## src/rtl/alu_op_sequencer_if.sv

```systemverilog
// alu_op_sequencer_if: request, ALU and writeback signals of the ALU operation sequencer
interface alu_op_sequencer_if #(
    parameter int REG_ADDR_W = 3,
    parameter int CNT_W      = 16
);
    logic                  req_valid;
    logic                  req_ready;
    logic [5:0]            req_op;
    logic [7:0]            req_a;
    logic [7:0]            req_b;
    logic [REG_ADDR_W-1:0] req_rd;
    logic [5:0]            alu_op;
    logic [7:0]            alu_a;
    logic [7:0]            alu_b;
    logic [7:0]            alu_result;
    logic                  alu_busy;
    logic                  wb_valid;
    logic                  wb_ready;
    logic [7:0]            wb_data;
    logic [REG_ADDR_W-1:0] wb_rd;
    logic                  wb_err;
    logic [CNT_W-1:0]      ops_done;
    modport master (
        input  req_valid, req_op, req_a, req_b, req_rd, alu_result, alu_busy, wb_ready,
        output req_ready, alu_op, alu_a, alu_b, wb_valid, wb_data, wb_rd, wb_err, ops_done
    );
    modport slave (
        output req_valid, req_op, req_a, req_b, req_rd, alu_result, alu_busy, wb_ready,
        input  req_ready, alu_op, alu_a, alu_b, wb_valid, wb_data, wb_rd, wb_err, ops_done
    );
endinterface

```

## src/rtl/alu_op_sequencer.sv

```systemverilog
// alu_op_sequencer: issues one operation at a time to the ALU, waits out divides with
// start/finish timeouts, and returns the result with its register tag on a writeback port
module alu_op_sequencer #(
    parameter int REG_ADDR_W        = 3,
    parameter int DIV_START_TIMEOUT = 4,
    parameter int DIV_TIMEOUT       = 64,
    parameter int CNT_W             = 16
) (
    input logic clk,
    input logic rst,
    alu_op_sequencer_if.master bus
);
    localparam logic [5:0] DIV = 6'b000011;
    localparam logic [5:0] NOP = 6'b111111;
    localparam int TMAX = DIV_TIMEOUT > DIV_START_TIMEOUT ? DIV_TIMEOUT : DIV_START_TIMEOUT;
    localparam int TW = $clog2(TMAX + 1);

    typedef enum logic [2:0] {IDLE, EXEC, DIV_START, DIV_WAIT, WB} state_t;

    state_t                state, state_nx;
    logic [5:0]            op_r;
    logic [7:0]            a_r, b_r, data_r, wb_d;
    logic [REG_ADDR_W-1:0] rd_r;
    logic                  err_r, wb_e, wb_ld;
    logic [TW-1:0]         timer, timer_nx, tick;
    logic [CNT_W-1:0]      cnt;

    assign tick = timer + 1'b1;

    always_comb begin
        state_nx = state;
        timer_nx = timer;
        wb_ld    = 1'b0;
        wb_d     = bus.alu_result;
        wb_e     = 1'b0;
        case (state)
            IDLE:      if (bus.req_valid) state_nx = bus.req_op == DIV ? DIV_START : EXEC;
            EXEC: begin
                state_nx = WB;
                wb_ld    = 1'b1;
            end
            // a busy edge seen on the timeout cycle still counts as a live divide
            DIV_START: begin
                timer_nx = bus.alu_busy || tick == TW'(DIV_START_TIMEOUT) ? '0 : tick;
                state_nx = bus.alu_busy ? DIV_WAIT : tick == TW'(DIV_START_TIMEOUT) ? WB : DIV_START;
                wb_ld    = !bus.alu_busy && tick == TW'(DIV_START_TIMEOUT);
                wb_d     = 8'd0;
                wb_e     = 1'b1;
            end
            DIV_WAIT: begin
                timer_nx = !bus.alu_busy || tick == TW'(DIV_TIMEOUT) ? '0 : tick;
                state_nx = !bus.alu_busy || tick == TW'(DIV_TIMEOUT) ? WB : DIV_WAIT;
                wb_ld    = !bus.alu_busy || tick == TW'(DIV_TIMEOUT);
                wb_d     = bus.alu_busy ? 8'd0 : bus.alu_result;
                wb_e     = bus.alu_busy;
            end
            WB:        if (bus.wb_ready) state_nx = IDLE;
            default:   state_nx = IDLE;
        endcase
    end

    always_ff @(posedge clk or posedge rst) begin
        if (rst) begin
            state  <= IDLE;
            timer  <= '0;
            op_r   <= NOP;
            a_r    <= 8'd0;
            b_r    <= 8'd0;
            rd_r   <= '0;
            data_r <= 8'd0;
            err_r  <= 1'b0;
            cnt    <= '0;
        end else begin
            state <= state_nx;
            timer <= timer_nx;
            if (state == IDLE && bus.req_valid) begin
                op_r <= bus.req_op;
                a_r  <= bus.req_a;
                b_r  <= bus.req_b;
                rd_r <= bus.req_rd;
            end
            if (wb_ld) begin
                data_r <= wb_d;
                err_r  <= wb_e;
            end
            if (state == WB && bus.wb_ready) cnt <= cnt + 1'b1;
        end
    end

    assign bus.req_ready = state == IDLE;
    assign bus.wb_valid  = state == WB;
    assign bus.alu_op    = state == EXEC || state == DIV_START || state == DIV_WAIT ? op_r : NOP;
    assign bus.alu_a     = a_r;
    assign bus.alu_b     = b_r;
    assign bus.wb_data   = data_r;
    assign bus.wb_rd     = rd_r;
    assign bus.wb_err    = err_r;
    assign bus.ops_done  = cnt;
endmodule

```

## src/flat_wrapper.sv

```systemverilog
// flat-port wrapper written by rule: the top's interface ports become plain ports
module alu_op_sequencer_flat 
#(
    parameter int REG_ADDR_W        = 3,
    parameter int DIV_START_TIMEOUT = 4,
    parameter int DIV_TIMEOUT       = 64,
    parameter int CNT_W             = 16
)
  (clk, rst, bus_req_valid, bus_req_op, bus_req_a, bus_req_b, bus_req_rd, bus_alu_result, bus_alu_busy, bus_wb_ready, bus_req_ready, bus_alu_op, bus_alu_a, bus_alu_b, bus_wb_valid, bus_wb_data, bus_wb_rd, bus_wb_err, bus_ops_done);
  alu_op_sequencer_if #(.REG_ADDR_W(REG_ADDR_W), .CNT_W(CNT_W)) bus_i ();
  input logic clk;
  input logic rst;
  input wire logic [$bits(bus_i.req_valid)-1:0] bus_req_valid;
  input wire logic [$bits(bus_i.req_op)-1:0] bus_req_op;
  input wire logic [$bits(bus_i.req_a)-1:0] bus_req_a;
  input wire logic [$bits(bus_i.req_b)-1:0] bus_req_b;
  input wire logic [$bits(bus_i.req_rd)-1:0] bus_req_rd;
  input wire logic [$bits(bus_i.alu_result)-1:0] bus_alu_result;
  input wire logic [$bits(bus_i.alu_busy)-1:0] bus_alu_busy;
  input wire logic [$bits(bus_i.wb_ready)-1:0] bus_wb_ready;
  output wire logic [$bits(bus_i.req_ready)-1:0] bus_req_ready;
  output wire logic [$bits(bus_i.alu_op)-1:0] bus_alu_op;
  output wire logic [$bits(bus_i.alu_a)-1:0] bus_alu_a;
  output wire logic [$bits(bus_i.alu_b)-1:0] bus_alu_b;
  output wire logic [$bits(bus_i.wb_valid)-1:0] bus_wb_valid;
  output wire logic [$bits(bus_i.wb_data)-1:0] bus_wb_data;
  output wire logic [$bits(bus_i.wb_rd)-1:0] bus_wb_rd;
  output wire logic [$bits(bus_i.wb_err)-1:0] bus_wb_err;
  output wire logic [$bits(bus_i.ops_done)-1:0] bus_ops_done;
  assign bus_i.req_valid = bus_req_valid;
  assign bus_i.req_op = bus_req_op;
  assign bus_i.req_a = bus_req_a;
  assign bus_i.req_b = bus_req_b;
  assign bus_i.req_rd = bus_req_rd;
  assign bus_i.alu_result = bus_alu_result;
  assign bus_i.alu_busy = bus_alu_busy;
  assign bus_i.wb_ready = bus_wb_ready;
  assign bus_req_ready = bus_i.req_ready;
  assign bus_alu_op = bus_i.alu_op;
  assign bus_alu_a = bus_i.alu_a;
  assign bus_alu_b = bus_i.alu_b;
  assign bus_wb_valid = bus_i.wb_valid;
  assign bus_wb_data = bus_i.wb_data;
  assign bus_wb_rd = bus_i.wb_rd;
  assign bus_wb_err = bus_i.wb_err;
  assign bus_ops_done = bus_i.ops_done;
  alu_op_sequencer #(.REG_ADDR_W(REG_ADDR_W), .DIV_START_TIMEOUT(DIV_START_TIMEOUT), .DIV_TIMEOUT(DIV_TIMEOUT), .CNT_W(CNT_W)) u_core (.clk(clk), .rst(rst), .bus(bus_i));
endmodule
```

## config.mk

```make
export PLATFORM = ihp-sg13g2
export DESIGN_NAME = alu_op_sequencer_flat
export DESIGN_NICKNAME = d
export VERILOG_FILES = /design/src/rtl/alu_op_sequencer_if.sv /design/src/rtl/alu_op_sequencer.sv /design/src/flat_wrapper.sv
export SDC_FILE = /design/constraint.sdc
export NUM_CORES = 1
export LEC_CHECK = 0
export ABC_AREA = 0
export BUFFER_PORTS_ARGS = -buffer_cell sg13g2_buf_2
export CAP_MARGIN = 20
export CORE_MARGIN = 17
export CORE_UTILIZATION = 23
export DETAILED_ROUTE_END_ITERATION = 6
export SYNTH_ARGS = -nofsm -noshare
export SYNTH_HDL_FRONTEND = slang
export SYNTH_SLANG_ARGS = --single-unit
```

## constraint.sdc

```tcl
create_clock -name clk -period 2.1 [get_ports clk]
set_clock_uncertainty 0.15 [all_clocks]
set_input_delay 0.315 -clock clk [delete_from_list [all_inputs] [get_ports clk]]
set_output_delay 0.315 -clock clk [all_outputs]
set_load 0.02 [all_outputs]
```

# Yosys cells after proc, flatten, opt, wreduce, memory -nomap -nowiden
# Index checks and enable logic that the tools add are counted.
[classes] eq_ne=9 n_addsub=2 n_reduce_logical=11 n_mux=15
[op_table] op="16-bit by 1-bit adder with 16-bit output, second input constant" count=1
[op_table] op="8-bit one-hot mux with 2 select lines" count=1
[op_table] op="3-bit 2-to-1 mux" count=5
[op_table] op="3-bit one-hot mux with 5 select lines" count=1
[op_table] op="7-bit 2-to-1 mux" count=2
[op_table] op="7-bit one-hot mux with 2 select lines" count=1
[op_table] op="8-bit 2-to-1 mux" count=1
[op_table] op="7-bit by 1-bit adder with 7-bit output, second input constant" count=1
[op_table] op="7-bit by 3-bit == test with 1-bit output, second input constant" count=1
[op_table] op="7-bit == test, second input constant" count=1
[op_table] op="3-bit by 2-bit == test with 1-bit output, second input constant" count=2
[op_table] op="6-bit by 2-bit == test with 1-bit output, second input constant" count=1
[op_table] op="6-bit 2-to-1 mux" count=1
[op_table] op="1-bit logical OR" count=4
[op_table] op="2-bit != test, second input constant" count=2
[op_table] op="3-bit by 1-bit == test with 1-bit output, second input constant" count=1
[op_table] op="3-bit == test, second input constant" count=1
[op_table] op="1-bit logical AND" count=3
[op_table] op="3-bit zero test" count=1
[op_table] op="1-bit one-hot mux with 3 select lines" count=1
[op_table] op="2-bit 2-to-1 mux" count=1
[op_table] op="1-bit one-hot mux with 2 select lines" count=1
[op_table] op="2-bit AND reduction" count=1
[op_table] op="2-bit nonzero test" count=1
[op_table] op="1-bit zero test" count=1
[word_totals] output_inout_bits=52 wordCells=46 regBits=60 input_bits=38

# Logic depth before layout (Yosys ltp)
# Gate-level depths: netlist of run 1.
[logic_depth] depth_word=5 mapped_depth=6 ltp_nobuf=4

# Worst setup path after synthesis of run 1
# OpenSTA, ideal clock, no wires.
[synth_timing] path_kind="register -> register" startpoint="reg u_core.cnt[5], in the netlist u_core.bus.ops_done[5]" endpoint="reg u_core.cnt[14], in the netlist u_core.bus.ops_done[14]" path_buffers=0 arrival_time_ns=0.952 setup_time_ns=0.125 stages_incl_launch_ff=5 synth_period_minus_slack_ns=1.227 slack_ns=0.873 cell_sequence="dfrbpq_1 > and4_1 > nand4_1 > nor4_1 > xor2_1"
[synth_between] elab_chain_len=1
[synth_rtl] element="start, declared" line="alu_op_sequencer.sv:26" rtl="logic [CNT_W-1:0] cnt;"
[synth_rtl] element="start signal, assigned" line="alu_op_sequencer.sv:86" rtl="if (state == WB && bus.wb_ready) cnt <= cnt + 1'b1;"
[synth_rtl] element="16-bit by 1-bit adder with 16-bit output" line="alu_op_sequencer.sv:86"
# Every way passes these cells.
# A chain may end at the register's enable or synchronous reset.

# Worst setup path after layout of run 1
[layout_timing] startpoint="reg u_core.state[0]" endpoint="out bus_alu_op[5]"
[layout_between] elab_chain_len=4 word_cells_on_any_way=6 classes_between="eq/ne: 3; mux: 1; reduce/logical: 2"
[layout_rtl] element="start, declared" line="alu_op_sequencer.sv:20" rtl="state_t state, state_nx;"
[layout_rtl] element="start signal, assigned" line="alu_op_sequencer.sv:74" rtl="state <= state_nx;"
[layout_rtl] element="3-bit by 1-bit == test with 1-bit output or 3-bit by 2-bit == test with 1-bit output (tied branches)" line="alu_op_sequencer.sv:92" rtl="assign bus.alu_op = state == EXEC || state == DIV_START || state == DIV_WAIT ? op_r : NOP;"
[layout_rtl] element="1-bit logical OR" line="alu_op_sequencer.sv:92"
[layout_rtl] element="1-bit logical OR (*)" line="alu_op_sequencer.sv:92"
[layout_rtl] element="6-bit 2-to-1 mux (*)" line="alu_op_sequencer.sv:92"
[layout_rtl] element="end, declared" line="flat_wrapper.sv:22" rtl="output wire logic [$bits(bus_i.alu_op)-1:0] bus_alu_op;"
# Every way passes the cells marked *; elsewhere a longest branch is shown, timed or not.

==> results of run 1 <==
power groups by stage:
stage                     Sequential [mW]  Clock [mW]  Combinational, mW
after global routing                 2.33        1.64               1.16
after detailed placement             2.31           0               1.07
after global placement               2.29           0               1.07
after CTS                            2.30        1.60               1.08
after floorplan                      2.45           0              0.522
final                                2.29        1.57               1.06
per-stage QoR:
| stage | instances | hold slack, ns | worst slack [ns] |
|---|---|---|---|
| 4_1_cts | 366 | 0.00900 | 0.391 |
| 3_5_place_dp | 345 | 0.127 | 0.699 |
| 2_1_floorplan | 247 | 0.113 | 0.375 |
| 5_1_grt | 366 | 0.00118 | 0.270 |
| 6_report | 366 | 0.0223 | 0.412 |
| 3_3_place_gp | 345 | 0.121 | 0.688 |
registers in the layout, summed over array words and instances, names as in the netlist:
| signal | cells |
|---|---|
| u_core.bus.alu_a | 8 |
| u_core.bus.alu_b | 8 |
| u_core.bus.ops_done | 16 |
| u_core.bus.wb_data | 8 |
| u_core.bus.wb_err | 1 |
| u_core.bus.wb_rd | 3 |
| u_core.op_r | 6 |
| u_core.state | 3 |
| u_core.timer | 7 |
cell families (layout without fill, tap and decap cells):
group | Yosys count | count (layout) | share of synthesized area, %
XOR/XNOR | 22 | 22 | 6.40
buffers and inverters | 20 | 139 | 3.71
AND/OR/NAND/NOR | 90 | 90 | 16.8
multiplexers | 20 | 20 | 7.28
AO/OA/AOI/OAI | 35 | 35 | 6.80
flip-flops | 60 | 60 | 59.0
cell usage in the layout (no fill, tap or decap):
master,netlist,layout
sg13g2_nor4_1,4,4
sg13g2_nor2b_1,2,2
sg13g2_mux2_1,20,20
sg13g2_nand2b_1,2,2
sg13g2_buf_8,2,1
sg13g2_and4_1,1,1
sg13g2_or3_1,1,1
sg13g2_o21ai_1,21,21
sg13g2_nand2b_2,1,1
sg13g2_buf_2,4,90
sg13g2_nor4_2,1,1
sg13g2_xnor2_1,13,13
sg13g2_nand3_1,5,5
sg13g2_or2_1,3,3
sg13g2_and2_1,6,6
sg13g2_nor2_1,8,8
sg13g2_xor2_1,9,9
sg13g2_buf_16,0,16
sg13g2_inv_1,8,12
sg13g2_or4_1,3,3
sg13g2_a21oi_2,1,1
sg13g2_nand4_1,16,16
sg13g2_nor3_1,3,3
sg13g2_dfrbpq_1,60,60
sg13g2_a22oi_1,1,1
sg13g2_nand3b_1,1,1
sg13g2_buf_1,4,20
sg13g2_nand2_1,31,31
sg13g2_nor2b_2,1,1
sg13g2_a21oi_1,8,8
sg13g2_nor3_2,1,1
sg13g2_a21o_1,4,4
critical path: cells and delay by family (launching register included):
| kind | cells | cell delay (ns) |
|---|---|---|
| flip-flops | 1 | 0.19 |
| AND/OR/NAND/NOR | 3 | 0.47 |
| buffers and inverters | 2 | 0.29 |
final timing paths:
check	to	slack (ns)	cells past startpoint
min in group asynchronous	u_core.bus.alu_b[7]$_DFFE_PP0P_	0.16	2
worst max-delay path	bus_alu_op[5]	0.41	5
max in group asynchronous	u_core.bus.ops_done[2]$_DFFE_PP0P_	1.11	4
worst min-delay path	u_core.op_r[2]$_DFFE_PP1P_	0.02	2
worst max register to register	u_core.bus.wb_data[6]$_DFFE_PP0P_	0.66	5
worst min register to register	u_core.bus.ops_done[15]$_DFFE_PP0P_	0.13	1
area by class of cell:
cell class                 instances  area (um^2)  area share [%]
sequential                        60         2940            44.7
multi-input combinational        167         1860            28.3
timing repair buffer             110          962            14.6
clock buffer                      17          749            11.4
inverter                           8         43.5           0.662
clock inverter                     4         21.8           0.331
metal layers:
metal	global-route usage [%]	vias up
Metal1	-	1141
Metal2	11.2	1010
Metal3	6.63	31
Metal4	0	0
Metal5	0	-
==> impl_metrics.yaml, run 1 <==
run_status:
  outcome: "finished, violations left"
  violations: "max-fanout violations"
timing:
  post-route-min-period_ns: 1.69
  timing_hold_violations_final: 0
  finalCritPeriodShare_pct: 80.4
  clock.fmax_mhz: 593
  setup_violations: 0
  worstMarginPinSlew_ns: 0.260
  drv_slew: 0
  fanout_violations: 1
  setup_tns_ns: 0
  rsz0062_at_grt: "no"
  timing.slew.headroom_pct: 89.6
pwr:
  share_clk_of_total_power_pct: 31.9
  cellLeakagePower_nw: 948
  power.share.switching_pct: 24.0
  power.net_switching_mw: 1.18
  share_seq_of_total_power_pct: 46.6
  power-per-cell-area_nw_per_um2: 749
  power.internal_mw: 3.74
  comb_power_share_pct: 21.6
  power_mw: 4.93
  irDropWorstVdd_uv: 5250
grt:
  grt_antenna_before_repair: 0
  residual_overflow_from_global_routing: 0
  grt_start_max_net_pins: 17
  grt.total_usage_pct: 4.32
  grt_first_pass_wirelength_um: 15900
  number_of_global_route_vias_before_repair: 2290
critical_path:
  critical_path_class: "reg2out"
  crit_path_max_incr_delay_ns: 0.24
  cp-startpoint: "u_core.state[0]$_DFFE_PP0P_"
  critPathLaunchType: "register"
  cp_data_required_time_ns: 1.63
  critical-path-slowest-cell: "sg13g2_nor2_1"
  critical_path.max_fanout: 8
  worst-endpoint-arrival_ns: 1.22
  critical_path.cell_chain: "buf_1 -> nor2_1 -> nor2_1 -> nand2_1 -> buf_2"
  capturing_element_type_of_the_critical_path: "output port"
  reg2reg_from: "u_core.timer[2]$_DFFE_PP0P_"
  path_common_cell: "sg13g2_nor2_1"
drt:
  postRouteWirelength_um: 10300
  route.detailed.drc: 0
  dr_total_vias: 2182
  metal2Wirelength_um: 5610
  detailedRoute.firstIterationViolations: 95
  final_antenna_net_count: 0
  routed_wire_per_std_cell_um: 28.0
  number_of_optimization_iterations_in_the_first_detailed_route_pass: 4
  wl_metal4_um: 150
  metal3_routed_wirelength_um: 4500
  top_routing_layer_in_use: "Metal4"
  route.detailed.vias_per_inst: 5.96
placement:
  post-dp-hpwl_um: 8140
  place.port_buffers: 89
  gpl.final_weighted_congestion: 0.511
  placed_cell_area_um2: 5810
yosys:
  post_synth_cell_types: 32
  postSynth.topFlopCell: "sg13g2_dfrbpq_1"
  synthCells: 247
  synthesized_cell_area_um2: 4990
  synth_top_cell_area_share_pct: 59.0
  synth_top_cell_by_area: "sg13g2_dfrbpq_1"
  yosysMostFrequentCell: "sg13g2_dfrbpq_1"
  yosysWarningCount: 1
  post_synth_main_area_contributors: "sg13g2_dfrbpq_1 59%, sg13g2_mux2_1 7.3%, sg13g2_nand2_1 4.5%, sg13g2_o21ai_1 3.8%, sg13g2_xnor2_1 3.8%"
  synth.cells.most_frequent: "60 x sg13g2_dfrbpq_1, 31 x sg13g2_nand2_1, 21 x sg13g2_o21ai_1"
  syn_area_per_cell_um2: 20.2
  synth.yosys.seq_area_share_pct: 59.0
  synth_fp_nets: 285
  ffs_latches_synth: 60
worst_hold_path:
  timing.hold.worst.class: "in2reg"
  hp-start: "bus_req_op[2]"
die:
  well_tap_count: 0
  floorplan.core_area_um2: 21100
  floorplan.die_area_um2: 32800
  initial_core_util_pct: 23.6
  boundaryPins: 90
  floorplan.die.height_um: 181
  fp.dieW_um: 181
  count_of_standard_cell_rows: 38
final_layout:
  final.fill_count: 1395
  synthToLayoutAreaGrowth_pct: 31.9
  antennaDiodeCount: 0
  fin_area_um2: 6580
  finish.net_count: 402
  utilization_pct: 31.2
  layout-drive-gt1-share_pct: 30.6
cts:
  cts_max_path_buffers: 2
  cts_buffers: 17
  postCtsSetupRepairBufs: 0
  post_cts_hold_buffer_count: 0
  clock_tree.htree_level_count: 4
  cts_tree: "built"
  cts.sinks: 60
  cts_resized: 0
  insertion_delay_ns: 0.29
  clk_pin_slew_ns: 0.03
  clk_root_buffer_cell: "sg13g2_buf_8"
flow_run:
  drv_cap: 0
(Power assumes the default switching activity.)
==> run 2, diff against run 1 <==
Clock period 2.1 ns to 1.36 ns, I/O delays scaled along.
==> run 2 against run 1 <==
  * The flow still finishes with violations (max-fanout violations)
  * Sequential share of layout area decreased by 4.0 points
  * Flip-flop and latch count did not move
  * Core utilization increased by 3.1 points
  * Worst setup slack worse by 0.34 ns
  * Final cell count increased by 11%
  * Combinational power rose by 70%
  * Die area is the same
  * Critical path depth did not move
  * Total power up 57%
  * Global-route usage is 0.42 points higher
  * First-iteration DRC count grew 21%
  * Critical path type is now reg2reg
  * Largest cell class unchanged
==> impl_metrics.yaml, run 2 (synthesized netlist as in run 1, its figures left out) <==
critical_path:
  critical_r2r_capture: "u_core.bus.wb_data[0]$_DFFE_PP0P_"
  critical-path-slowest-cell: "sg13g2_or4_1"
  capturing_element_type_of_the_critical_path: "register"
  critical_path_class: "reg2reg"
  critical_path.cell_chain: "buf_1 -> nand2b_1 -> or4_1 -> nand2_1 -> o21ai_1"
  critical_path.max_fanout: 8
  reg2regPathDepth: 5
  reg2reg_from: "u_core.state[1]$_DFFE_PP0P_"
  setup.reg_to_reg.worst_slack_ns: 0.07
  crit_path_max_incr_delay_ns: 0.34
  worst-endpoint-arrival_ns: 1.31
  critPathLaunchType: "register"
  cp_data_required_time_ns: 1.38
final_layout:
  final.fill_count: 1341
  layout-drive-gt1-share_pct: 31.1
  mostFrequentLayoutCell: "sg13g2_buf_2"
  antennaDiodeCount: 0
  synthToLayoutAreaGrowth_pct: 45.2
  largest_register_ffs: 16
  layout.cells.most_common_list: "97 x sg13g2_buf_2, 57 x sg13g2_dfrbpq_1, 34 x sg13g2_dlygate4sd3_1"
  final_cell_count_no_fill: 408
  finish.net_count: 444
grt:
  number_of_global_route_vias_before_repair: 2450
  grt_first_pass_wirelength_um: 17400
  grt_antenna_before_repair: 0
  grt.total_usage_pct: 4.74
  residual_overflow_from_global_routing: 0
  grt_start_max_net_pins: 17
timing:
  timing.slew.headroom_pct: 89.4
  worst_hold_slack_ns: 0.0478
  drv_slew: 0
  timing_hold_violations_final: 0
  setup_tns_ns: 0
  post-route-min-period_ns: 1.29
  rsz0062_at_grt: "yes"
  finalCritPeriodShare_pct: 95.0
  worstMarginPinSlew_ns: 0.266
  setup_violations: 0
  clock.fmax_mhz: 774
  fanout_violations: 1
cts:
  cts_buffers: 17
  cts_max_path_buffers: 2
  cts.sinks: 60
  clk_root_buffer_cell: "sg13g2_buf_8"
  insertion_delay_ns: 0.29
  clk_pin_slew_ns: 0.03
  cts_tree: "built"
  clock_tree.htree_level_count: 4
die:
  count_of_standard_cell_rows: 38
  floorplan.die_area_um2: 32800
  floorplan.core_area_um2: 21100
  floorplan.die.height_um: 181
  fp.dieW_um: 181
  boundaryPins: 90
  initial_core_util_pct: 23.6
  well_tap_count: 0
placement:
  dpl.cell_count: 351
  post-dp-hpwl_um: 8240
  gpl.final_weighted_congestion: 0.518
  place.port_buffers: 89
drt:
  dr_total_vias: 2339
  routed_wire_per_std_cell_um: 27.3
  number_of_optimization_iterations_in_the_first_detailed_route_pass: 4
  route.detailed.drc: 0
  postRouteWirelength_um: 11100
  final_antenna_net_count: 0
  route.detailed.vias_per_inst: 5.73
  detailedRoute.firstIterationViolations: 115
run_status:
  outcome: "finished, violations left"
  violations: "max-fanout violations"
worst_hold_path:
  timing.hold.worst.class: "in2async"
pwr:
  cellLeakagePower_nw: 924
  irDropWorstVdd_uv: 10300
  power-per-cell-area_nw_per_um2: 1070
flow_run:
  drv_cap: 0
[run 2: cell types whose count changed in the layout (fill, tap and decap cells not counted)]
| cell | change |
|---|---|
| sg13g2_buf_1 | -1 |
| sg13g2_buf_8 | +1 |
| sg13g2_inv_1 | -1 |
| sg13g2_nor2_2 | +2 |
| sg13g2_inv_2 | +1 |
| sg13g2_buf_2 | +7 |
| sg13g2_buf_4 | +1 |
| sg13g2_nor2_1 | -2 |
| sg13g2_dfrbpq_2 | +3 |
| sg13g2_dlygate4sd3_1 | +34 |
| sg13g2_dfrbpq_1 | -3 |
[run 2: layer usage]
layer   share of wire, %  wire [um]  vias to the layer above  track usage [%]
Metal3                45       5010                       30             7.51
Metal1                 -          -                     1230                -
Metal5                 0          0                        -                0
Metal4               1.1        125                        0                0
Metal2                54       6010                     1079             12.0
[run 2: area by class of cell]
class	instances	area, um^2	share of cell area (%)
Clock buffer	17	749	10.3
Inverter	8	45.4	0.626
Multi-Input combinational cell	167	1870	25.8
Timing Repair Buffer	152	1610	22.3
Sequential cell	60	2940	40.7
Clock inverter	4	21.8	0.301
[run 2: worst max-delay path: cells and delay by family, from the launching register on]
family	cells	cell delay, ns
buffers and inverters	1	0.16
AO/OA/AOI/OAI	1	0.06
flip-flops	1	0.23
AND/OR/NAND/NOR	3	0.57
[run 2: worst max-delay path by stage]
stage | from | to | slack (ns)
after CTS | u_core.state[2]$_DFFE_PP0P_ | bus_alu_op[4] | 0.01
after global placement | bus_wb_ready | u_core.bus.ops_done[15]$_DFFE_PP0P_ | 0.07
final | u_core.state[1]$_DFFE_PP0P_ | u_core.bus.wb_data[0]$_DFFE_PP0P_ | 0.07
after floorplan | u_core.bus.ops_done[5]$_DFFE_PP0P_ | u_core.bus.ops_done[14]$_DFFE_PP0P_ | 0.13
after detailed placement | u_core.state[2]$_DFFE_PP0P_ | u_core.bus.ops_done[10]$_DFFE_PP0P_ | 0.05
after global routing | u_core.state[2]$_DFFE_PP0P_ | bus_alu_op[3] | -0.02
[run 2: timing repair]
item,in CTS,in global routing
setup buffers,0,2
hold buffers,34,0
gates resized for setup,3,4
endpoints found under the hold margin,34,0
pin swaps,1,6
setup endpoints to repair,6,17
[run 2: power by group]
group          switching [mW]  internal [mW]  total (mW)
logic                   0.964          0.831        1.80
registers               0.254           3.28        3.53
clock network           0.655           1.76        2.42
[run 2: through the flow]
stage	util, %	cell area, um^2	worst slack [ns]	power, mW
5_1_grt	34.3	7240	-0.0160	8.12
2_1_floorplan	-	4990	0.133	4.58
4_1_cts	34.2	7210	0.0125	7.80
3_3_place_gp	27.9	5880	0.0691	5.24
6_report	34.3	7240	0.0677	7.75
3_5_place_dp	27.9	5880	0.0525	5.28
